===== src/rtl/sar_decision_ctrl.sv =====
// SAR decision controller for a dynamic-comparator front-end.
// Sequences sample, precharge and evaluate phases and assembles the result word.
module sar_decision_ctrl #(
    parameter int NBIT       = 8,
    parameter int SAMPLE_CYC = 2
) (
    input  logic            CK,
    input  logic            RN,
    input  logic            START,
    input  logic            CMP_OUT,
    output logic            CMP_CK,
    output logic            SAMPLE,
    output logic [NBIT-1:0] DAC,
    output logic [NBIT-1:0] DOUT,
    output logic            BUSY,
    output logic            DONE
);

    localparam int IW = (NBIT > 1) ? $clog2(NBIT) : 1;
    localparam logic [IW-1:0] IDX_TOP = IW'(NBIT - 1);
    localparam logic [3:0] CNT_LAST = 4'(SAMPLE_CYC - 1);

    typedef enum logic [2:0] {
        IDLE,
        SMPL,
        PRE,
        EVAL,
        FIN
    } state_t;

    state_t          state;
    logic [NBIT-1:0] result;
    logic [IW-1:0]   idx;
    logic [3:0]      cnt;
    logic [NBIT-1:0] decided;

    function automatic logic [NBIT-1:0] bit_at(input logic [IW-1:0] i);
        logic [NBIT-1:0] v;
        v    = '0;
        v[i] = 1'b1;
        return v;
    endfunction

    // Result with the bit under test resolved by the latched comparator decision
    always_comb begin
        decided = result;
        if (CMP_OUT) decided = result | bit_at(idx);
    end

    // Conversion sequencer; every output is a register updated here
    always_ff @(posedge CK or negedge RN) begin
        if (!RN) begin
            state  <= IDLE;
            CMP_CK <= 1'b0;
            SAMPLE <= 1'b0;
            BUSY   <= 1'b0;
            DONE   <= 1'b0;
            DAC    <= '0;
            DOUT   <= '0;
            result <= '0;
            idx    <= IDX_TOP;
            cnt    <= '0;
        end else begin
            unique case (state)
                IDLE: begin
                    CMP_CK <= 1'b0;
                    DONE   <= 1'b0;
                    BUSY   <= 1'b0;
                    if (START) begin
                        state  <= SMPL;
                        SAMPLE <= 1'b1;
                        BUSY   <= 1'b1;
                        result <= '0;
                        idx    <= IDX_TOP;
                        cnt    <= '0;
                    end
                end
                SMPL: begin
                    if (cnt == CNT_LAST) begin
                        state  <= PRE;
                        SAMPLE <= 1'b0;
                        DAC    <= result | bit_at(idx);
                    end else begin
                        cnt <= cnt + 4'd1;
                    end
                end
                PRE: begin
                    state  <= EVAL;
                    CMP_CK <= 1'b1;
                end
                EVAL: begin
                    CMP_CK <= 1'b0;
                    result <= decided;
                    if (idx != '0) begin
                        idx   <= idx - 1'b1;
                        DAC   <= decided | bit_at(idx - 1'b1);
                        state <= PRE;
                    end else begin
                        DOUT  <= decided;
                        DAC   <= decided;
                        DONE  <= 1'b1;
                        state <= FIN;
                    end
                end
                FIN: begin
                    state <= IDLE;
                    DONE  <= 1'b0;
                    BUSY  <= 1'b0;
                end
                default: state <= IDLE;
            endcase
        end
    end

endmodule


===== config.mk =====
export PLATFORM = ihp-sg13g2
export DESIGN_NAME = sar_decision_ctrl
export DESIGN_NICKNAME = d
export VERILOG_FILES = /design/src/rtl/sar_decision_ctrl.sv
export SDC_FILE = /design/constraint.sdc
export NUM_CORES = 1
export LEC_CHECK = 0
export BUFFER_PORTS_ARGS = -buffer_cell sg13g2_buf_2
export CORE_UTILIZATION = 59
export DETAILED_ROUTE_END_ITERATION = 6
export GPL_TIMING_DRIVEN = 0
export PLACE_DENSITY = 0.83
export RECOVER_POWER = 25
export SLEW_MARGIN = 5
export SYNTH_ARGS = -nofsm -noshare
export SYNTH_HDL_FRONTEND = slang
export SYNTH_SLANG_ARGS = --single-unit

===== constraint.sdc =====
create_clock -name CK -period 3.5 [get_ports CK]
set_clock_uncertainty 0.2 [all_clocks]
set_input_delay 0.35 -clock CK [delete_from_list [all_inputs] [get_ports CK]]
set_output_delay 0.35 -clock CK [all_outputs]
set_load 0.03 [all_outputs]

==> results.cfg, run 1 <==
[synth]
synth.net_count = 195
synth_compound_gate_area_share_pct = 14.01
ys_warn_count = 1
post_synth_main_area_contributors = sg13g2_dfrbpq_1 55%, sg13g2_a21oi_1 6.2%, sg13g2_mux2_1 4.9%
synth_top_area_share_pct = 55.31
synthDominantAreaCellType = sg13g2_dfrbpq_1
synth_cells = 191
muxShareOfSynthArea_pct = 4.852
synth_simple_gate_area_share_pct = 18.71
largest_family_of_logic_cells_by_synthesized_area = simple AND/OR/NAND/NOR gates
yosysSeqAreaShare_pct = 55.31
count_of_different_cell_masters_after_synthesis = 29
netlist_area_um2 = 3366
avgSynthCellArea_um2 = 17.62
synth_xor_area_share_pct = 0.8626
synth-seq-cells = 38

[setup_path]
timing.critical_path.to_type = register
critPathKind = reg -> reg
timing.critical_path.from_type = register
ff2ff_setup_slack_ns = 1.85
capturing_point_of_the_worst_reg2reg_path = DOUT[0]
critical_path_peak_fanout = 8
timing.critical_path.arrival_ns = 1.54
crit_required_ns = 3.39
reg2regPathDepth = 9
rr_startpoint = state[0]

[clocking]
cts_post_setup_buffers_inserted = 0
cts.root.buffer_cell = sg13g2_buf_4
clk-insertion-delay-late_ns = 0.22
clock_path_buffers = 2
cts_tree = built
cts-hold-fix-buffers = 0
cts-resized-gates = 0
cts.sink_count = 38
htree_num_levels = 3
clk_pin_slew_ns = 0.04
cts_made_buffers = 9

[min_path]
hold_class = reg -> reg
holdPathStages = 2
min-delay-start = CMP_CK
min_to = CMP_CK

[timing]
slew_headroom_pct = 82.10
grt_setup_unrepaired = no
fanout_violations = 0
setup_viol = 0
layout_worst_path_cycle_share_pct = 47.16
timing_worst_slew_pin_value_ns = 0.4489
timing_max_transition_violations_final = 0
fmax_ghz = 0.6058
setup_total_negative_slack_ns = 0
timing.final.hold_violations = 0
min_period_ns = 1.651

[layout]
layout.cells.most_common = sg13g2_dfrbpq_1
proportion_of_layout_cells_with_a_drive_suffix_above_1_pct = 17.92
final_nets = 244
insertedDiodeCount = 0
final_cell_mix = 38 x sg13g2_dfrbpq_1, 24 x sg13g2_buf_2, 23 x sg13g2_a21oi_1, 20 x sg13g2_buf_1, 19 x sg13g2_nor2_1
synthToLayoutAreaGrowth_pct = 13.58
fillCellCount = 234

[place]
finalWeightedCongestion = 0.4684
buffer_ports.inserted = 23
post-dp-hpwl_um = 4734

[routing]
final_wirelength_um = 6056
drt_drc_violations_left = 0
ant_nets = 0
metal2_length_um = 2893
detailroute.wirelength.metal4_um = 493
detail_route.vias_per_cell = 6.621
num_vias = 1589
drt-initial-drc-count = 187
drt_pass_1_iters = 4
routedWlPerCell_um = 25.23
wl_metal3_um = 2669

[die]
floorplan.die.height_um = 110.5
design.core.area_um2 = 5378
start_util_pct = 62.58
io-pin-count = 24
floorplan.rows = 19
dieArea_um2 = 12220
chipWidth_um = 110.5
tapCellCount = 0

[pwr]
power.density_nw_per_um2 = 471.5
power_leakage_nw = 123.5
total_power_mw = 1.803
ir_worst_vdd_mv = 4.005

[grt]
globalRouteOverflowTotal = 0
global_route.usage.total_pct = 7.570
via_count_of_the_first_global_routing_pass = 1648
grt_start_max_net_pins = 9
first_pass_grt_wire_length_um = 10240
antenna_found_initial = 0

[outcome]
run_status = completed

[flow_run]
cap_viol_max_count = 0
==> flip-flops by register name, summed over array words and instances (netlist names) <==
signal and count:
SAMPLE 1, state 3, BUSY 1, idx 3
DAC 8, result 8, cnt 4, DOUT 8
DONE 1, CMP_CK 1
==> worst max path at each step <==
stage,end,cells after the start,start
final,DOUT[0],9,state[0]
after global routing,DOUT[7],9,state[0]
after CTS,DOUT[0],9,state[0]
after detailed placement,DOUT[7],9,state[0]
after global placement,DAC[7],5,CMP_OUT
after floorplan,DOUT[7],7,state[0]
==> per-layer routing <==
| layer | share of wire [%] | track usage [%] |
|---|---|---|
| Metal3 | 44 | 11.37 |
| Metal4 | 8.1 | 0.4336 |
| Metal5 | 0 | 0 |
| Metal2 | 48 | 19.59 |
==> worst max-delay path, stage by stage (launching register included) <==
cell and delay [ns]:
sg13g2_dfrbpq_1 0.22, sg13g2_buf_16 0.09, sg13g2_buf_1 0.15, sg13g2_nand3b_1 0.13
sg13g2_buf_4 0.12, sg13g2_nor2_2 0.18, sg13g2_buf_8 0.13, sg13g2_buf_1 0.18
sg13g2_o21ai_1 0.09, sg13g2_o21ai_1 0.05
==> report_power, final <==
group / total, mW / switching (mW) / internal [mW]
sequential: 0.905 / 0.0723 / 0.833
combinational: 0.704 / 0.401 / 0.303
clock: 0.194 / 0.0980 / 0.0959
==> Yosys cell counts, drive strengths merged <==
master / number
nand2: 13
buf: 10
and2: 6
inv: 12
nand4: 1
or2: 1
nand3b: 2
xor2: 2
nor2b: 11
a21oi: 24
nor4: 5
nor3: 3
nand2b: 5
a221oi: 3
dfrbpq: 38
mux2: 9
nor2: 21
o21ai: 15
a21o: 2
a22oi: 4
nand3: 4
==> kinds of logic after synthesis <==
kind of cell,count (synthesis)
mux,9
compound gates,48
buf+inv,22
simple gates,72
flops,38
xor+xnor,2
==> metrics by stage <==
stage,hold WS [ns],setup WS [ns],cell area [um2],instances,utilization (%)
6_report,0.09919,1.849,3823,240,71.09
5_1_grt,0.1230,1.747,3823,240,71.09
4_1_cts,0.1007,1.833,3825,240,71.12
3_5_place_dp,0.08846,1.850,3683,229,68.49
3_3_place_gp,0.07379,2.227,3574,214,66.46
2_1_floorplan,0.07147,2.371,3366,191,-
==> layout make-up <==
cell class / count / area, um2 / share of cell area [%]
Timing Repair Buffer: 38 / 315.7 / 8.258
Inverter: 12 / 65.32 / 1.709
Clock inverter: 2 / 10.89 / 0.2848
Clock buffer: 9 / 130.6 / 3.417
Multi-Input combinational cell: 131 / 1294 / 33.84
Sequential cell: 38 / 1862 / 48.69
Buffer: 10 / 145.2 / 3.797
Power figures use the tool's default switching activity.
==> inputs of run 2 (changes only) <==
--- a/config.mk
+++ b/config.mk
@@ -6,10 +6,10 @@
 export NUM_CORES = 1
 export LEC_CHECK = 0
 export BUFFER_PORTS_ARGS = -buffer_cell sg13g2_buf_2
-export CORE_UTILIZATION = 59
+export CORE_UTILIZATION = 51
 export DETAILED_ROUTE_END_ITERATION = 6
 export GPL_TIMING_DRIVEN = 0
-export PLACE_DENSITY = 0.83
+export PLACE_DENSITY = 0.76
 export RECOVER_POWER = 25
 export SLEW_MARGIN = 5
 export SYNTH_ARGS = -nofsm -noshare
==> constraint.sdc (replaced) <==
create_clock -name CK -period 1.4 [get_ports CK]
set_clock_uncertainty 0.2 [all_clocks]
set_input_delay 0.14 -clock CK [delete_from_list [all_inputs] [get_ports CK]]
set_output_delay 0.14 -clock CK [all_outputs]
set_load 0.03 [all_outputs]
==> results.cfg, run 2 (same netlist as run 1, synthesis figures left out) <==
[timing]
min_period_ns = 1.347
timing.final.hold_violations = 0
timing_worst_slew_pin_value_ns = 0.2777
slew_headroom_pct = 88.92
final_critical_path_setup_slack_ns = 0.05297
fmax_ghz = 0.7424
fanout_violations = 0
setup_viol = 0
layout_worst_path_cycle_share_pct = 96.22
timing_max_transition_violations_final = 0

[pwr]
power.density_nw_per_um2 = 1148
ir_worst_vdd_mv = 3.989
total_power_mw = 4.509
power_leakage_nw = 176.5

[grt]
via_count_of_the_first_global_routing_pass = 1576
globalRouteOverflowTotal = 0
global_route.usage.total_pct = 6.581
antenna_found_initial = 0
first_pass_grt_wire_length_um = 9864
grt_start_max_net_pins = 9

[place]
place_area_um2 = 3683
post-dp-hpwl_um = 4445
finalWeightedCongestion = 0.4797
dp.cells = 229
buffer_ports.inserted = 23
dp_worst_setup_slack_ns = -0.2247

[die]
start_util_pct = 52.58
io-pin-count = 24
chipWidth_um = 116.2
dieArea_um2 = 13510
floorplan.die.height_um = 116.2
floorplan.rows = 21
design.core.area_um2 = 6401
tapCellCount = 0

[layout]
final_cell_mix = 38 x sg13g2_buf_1, 37 x sg13g2_dfrbpq_1, 23 x sg13g2_a21oi_1, 19 x sg13g2_nor2_1, 15 x sg13g2_o21ai_1
proportion_of_layout_cells_with_a_drive_suffix_above_1_pct = 13.65
largest_registers = DAC x8, DOUT x8, result x8
insertedDiodeCount = 0
final_nets = 253
layout.cells.most_common = sg13g2_buf_1
final_cells = 249
fin_area_um2 = 3928
synthToLayoutAreaGrowth_pct = 16.71

[routing]
final_wirelength_um = 6033
ant_nets = 0
routedWlPerCell_um = 24.23
drt_pass_1_iters = 4
drt_drc_violations_left = 0
detail_route.vias_per_cell = 6.189
drt-initial-drc-count = 106
num_vias = 1541

[setup_path]
timing.critical_path.from_type = register
critPathKind = reg -> reg
timing.critical_path.to_type = register
critical_path_peak_fanout = 8
timing.critical_path.arrival_ns = 1.26
crit_required_ns = 1.31

[clocking]
cts.sink_count = 38
clk-insertion-delay-late_ns = 0.23
htree_num_levels = 3
cts_tree = built
cts.root.buffer_cell = sg13g2_buf_4
clk_pin_slew_ns = 0.04
clock_path_buffers = 2
cts_made_buffers = 9

[flow_run]
cap_viol_max_count = 0

[min_path]
hold_class = reg -> reg

[outcome]
run_status = completed
## run 2: cell types whose count changed in the layout (fill, tap and decap cells not counted), sizes merged
cell         before  now
dlygate4sd3       0    3
buf              57   63
## run 2: worst paths after layout
check                          from  endpoint  slack (ns)  cells past startpoint
setup / recovery           state[0]    DAC[2]        0.05                      8
hold / removal               CMP_CK    CMP_CK         0.1                      2
max in group asynchronous        RN      DONE        0.11                      4
hold reg to reg              CMP_CK    CMP_CK         0.1                      2
min in group asynchronous        RN  state[0]        0.33                      2
setup reg to reg           state[0]    DAC[2]        0.05                      8
## run 2: timing repair
item                       4_1_cts  5_1_grt
setup endpoints to repair       18       27
pin swaps                        2        1
hold endpoints to repair         4        0
hold buffers                     3        0
resized for setup                5        7
setup buffers                    3        3
## run 2: worst max-delay path: stages (launching register included)
cell and delay [ns]:
sg13g2_dfrbpq_2 0.20, sg13g2_buf_16 0.07, sg13g2_buf_4 0.10, sg13g2_nand3b_1 0.10, sg13g2_buf_4 0.11, sg13g2_buf_1 0.09, sg13g2_nor2_1 0.12, sg13g2_o21ai_1 0.10
sg13g2_mux2_1 0.12
## run 2: routing by layer
metal   wire (um)  global-route usage (%)  up-vias
Metal3       2784                   10.48       37
Metal1          -                       -      803
Metal2       3124                   16.65      701
Metal4        124                       0        0
Metal5          0                       0        -
## run 2: area by class of cell
| class | count | area [um2] |
|---|---|---|
| clock inverter | 2 | 10.89 |
| multi-input combinational | 131 | 1315 |
| fill | 336 | 2473 |
| buffer | 10 | 145.2 |
| clock buffer | 9 | 130.6 |
| inverter | 12 | 65.32 |
| sequential | 38 | 1863 |
| timing repair buffer | 47 | 397.4 |
## run 2: power by group
part,switching [mW],internal [mW]
Sequential,0.180,2.08
Combinational,1.00,0.762
Clock,0.244,0.240
Total,1.42,3.09
## run 2: metrics by stage
stage / TNS [ns] / utilization [%] / hold WS [ns]
final: 0 / 61.37 / 0.09549
after global routing: -0.01402 / 61.37 / 0.1127
after CTS: 0 / 61.03 / 0.09710
after detailed placement: -1.823 / 57.54 / 0.08514
after global placement: 0 / 55.84 / 0.07409
after floorplan: 0 / - / 0.03701
==> inputs of run 3 (changes only) <==
--- a/config.mk
+++ b/config.mk
@@ -6,12 +6,11 @@
 export NUM_CORES = 1
 export LEC_CHECK = 0
 export BUFFER_PORTS_ARGS = -buffer_cell sg13g2_buf_2
-export CORE_UTILIZATION = 51
+export CORE_MARGIN = 30
+export CORE_UTILIZATION = 40
 export DETAILED_ROUTE_END_ITERATION = 6
 export GPL_TIMING_DRIVEN = 0
-export PLACE_DENSITY = 0.76
 export RECOVER_POWER = 25
-export SLEW_MARGIN = 5
 export SYNTH_ARGS = -nofsm -noshare
 export SYNTH_HDL_FRONTEND = slang
 export SYNTH_SLANG_ARGS = --single-unit
==> results.cfg, run 3 (same netlist as run 1, synthesis figures left out) <==
[clocking]
clock_path_buffers = 2
cts.root.buffer_cell = sg13g2_buf_4
cts_tree = built
cts_made_buffers = 9
clk-insertion-delay-late_ns = 0.23
cts.sink_count = 38
htree_num_levels = 3
clk_pin_slew_ns = 0.04

[routing]
detail_route.vias_per_cell = 6.100
drt_pass_1_iters = 4
drt_drc_violations_left = 0
final_wirelength_um = 6641
num_vias = 1531
metal2_length_um = 3522
wl_metal3_um = 2984
routedWlPerCell_um = 26.46
ant_nets = 0
detailroute.wirelength.metal4_um = 135
drt-initial-drc-count = 50

[layout]
seqCellArea_um2 = 1863
proportion_of_layout_cells_with_a_drive_suffix_above_1_pct = 22.71
fillCellCount = 502
fin_area_um2 = 4003
final_cell_mix = 37 x sg13g2_dfrbpq_1, 30 x sg13g2_buf_2, 21 x sg13g2_a21oi_1, 19 x sg13g2_buf_1, 19 x sg13g2_nor2_1
insertedDiodeCount = 0
layout.cells.most_common = sg13g2_dfrbpq_1
combined_area_of_the_multi_input_logic_cells_um2 = 1315
largest_registers = DAC x8, DOUT x8, result x8
synthToLayoutAreaGrowth_pct = 18.92
final_nets = 255

[timing]
grt_setup_unrepaired = no
fin_hold_ws_ns = 0.08395
timing.final.hold_violations = 0
setup_viol = 0
final_critical_path_setup_slack_ns = 0.05201
slew_headroom_pct = 89.56
timing_worst_slew_pin_value_ns = 0.2617
fmax_ghz = 0.7418
layout_worst_path_cycle_share_pct = 96.28
timing_max_transition_violations_final = 0
fanout_violations = 0
min_period_ns = 1.348

[pwr]
total_power_mw = 4.597
power_frac_clock_pct = 10.5
sw_frac_of_total_pct = 31.54
power_leakage_nw = 285.7
sequentialPowerShare_pct = 49.4
total_switching_power_mw = 1.450
comb_power_share_pct = 40.1
power.density_nw_per_um2 = 1148
ir_worst_vdd_mv = 6.178
cellInternalPower_mw = 3.147

[setup_path]
timing.critical_path.arrival_ns = 1.26
critical_path_peak_fanout = 8
crit_required_ns = 1.32
critPathKind = reg -> reg
timing.critical_path.to_type = register
timing.critical_path.from_type = register

[place]
post-dp-hpwl_um = 4955
dp_worst_setup_slack_ns = -0.2675
buffer_ports.inserted = 23
finalWeightedCongestion = 0.4789
place_area_um2 = 3690

[flow_run]
cap_viol_max_count = 0

[outcome]
run_status = completed

[die]
start_util_pct = 40.68
dieArea_um2 = 23020
io-pin-count = 24
floorplan.rows = 24
tapCellCount = 0
floorplan.die.height_um = 151.7
design.core.area_um2 = 8274
chipWidth_um = 151.7

[grt]
global_route.usage.total_pct = 4.006
via_count_of_the_first_global_routing_pass = 1585
globalRouteOverflowTotal = 0
antenna_found_initial = 0
first_pass_grt_wire_length_um = 10140
grt_start_max_net_pins = 9

[min_path]
hold_class = reg -> reg
-- run 3: changes by cell type in the layout (fill, tap and decap cells not counted), sizes merged --
cell         delta
buf             +3
dlygate4sd3     -1
-- run 3: path summary, 6_finish.rpt --
path / start / to / slack, ns / cells past startpoint
max in group asynchronous: RN / DAC[0] / 0.53 / 4
worst min-delay path: SAMPLE / SAMPLE / 0.08 / 2
worst max-delay path: state[0] / DOUT[4] / 0.05 / 8
worst min register to register: SAMPLE / SAMPLE / 0.08 / 2
min in group asynchronous: RN / DAC[6] / 0.17 / 3
worst max register to register: state[0] / DOUT[4] / 0.05 / 8
-- run 3: layout make-up --
cell class	instances	share of cell area, %
multi-input cells	131	32.86
repair buffers	49	11.79
plain buffers	10	3.626
clock inverters	2	0.2720
clock buffers	9	3.264
inverters	12	1.632
flip-flops and latches	38	46.55
-- run 3: repair_timing --
| action | 4_1_cts | 5_1_grt |
|---|---|---|
| hold endpoints to repair | 3 | 0 |
| resized for setup | 5 | 11 |
| setup endpoints to repair | 22 | 26 |
| setup buffers | 5 | 3 |
| hold buffers | 2 | 0 |
| pin swaps | 2 | 1 |
-- run 3: per-layer routing --
metal / GRT usage [%] / part of all wire (%)
Metal5: 0 / 0
Metal4: 0 / 2.0
Metal3: 6.302 / 45
Metal2: 10.16 / 53
-- run 3: critical path: stages, from the launching register on --
cell and delay [ns]:
sg13g2_dfrbpq_2 0.20, sg13g2_buf_16 0.07, sg13g2_buf_4 0.10, sg13g2_nand3b_1 0.09, sg13g2_buf_4 0.11, sg13g2_nor2_2 0.13
sg13g2_buf_8 0.12, sg13g2_buf_2 0.07, sg13g2_mux2_1 0.14
-- run 3: power groups by stage --
stage / logic, mW / clock network, mW / registers (mW)
2_1_floorplan: 1.04 / 0 / 2.46
3_3_place_gp: 1.69 / 0 / 2.27
3_5_place_dp: 1.76 / 0 / 2.29
4_1_cts: 1.80 / 0.505 / 2.27
5_1_grt: 2.01 / 0.536 / 2.31
6_report: 1.84 / 0.484 / 2.27
-- run 3: per-stage QoR --
| step | utilization (%) | instances | TNS, ns |
|---|---|---|---|
| detailed placement | 44.61 | 230 | -2.600 |
| global route | 48.38 | 251 | 0 |
| global placement | 43.20 | 214 | 0 |
| floorplan | - | 191 | 0 |
| finish | 48.38 | 251 | 0 |
| CTS | 47.30 | 248 | 0 |
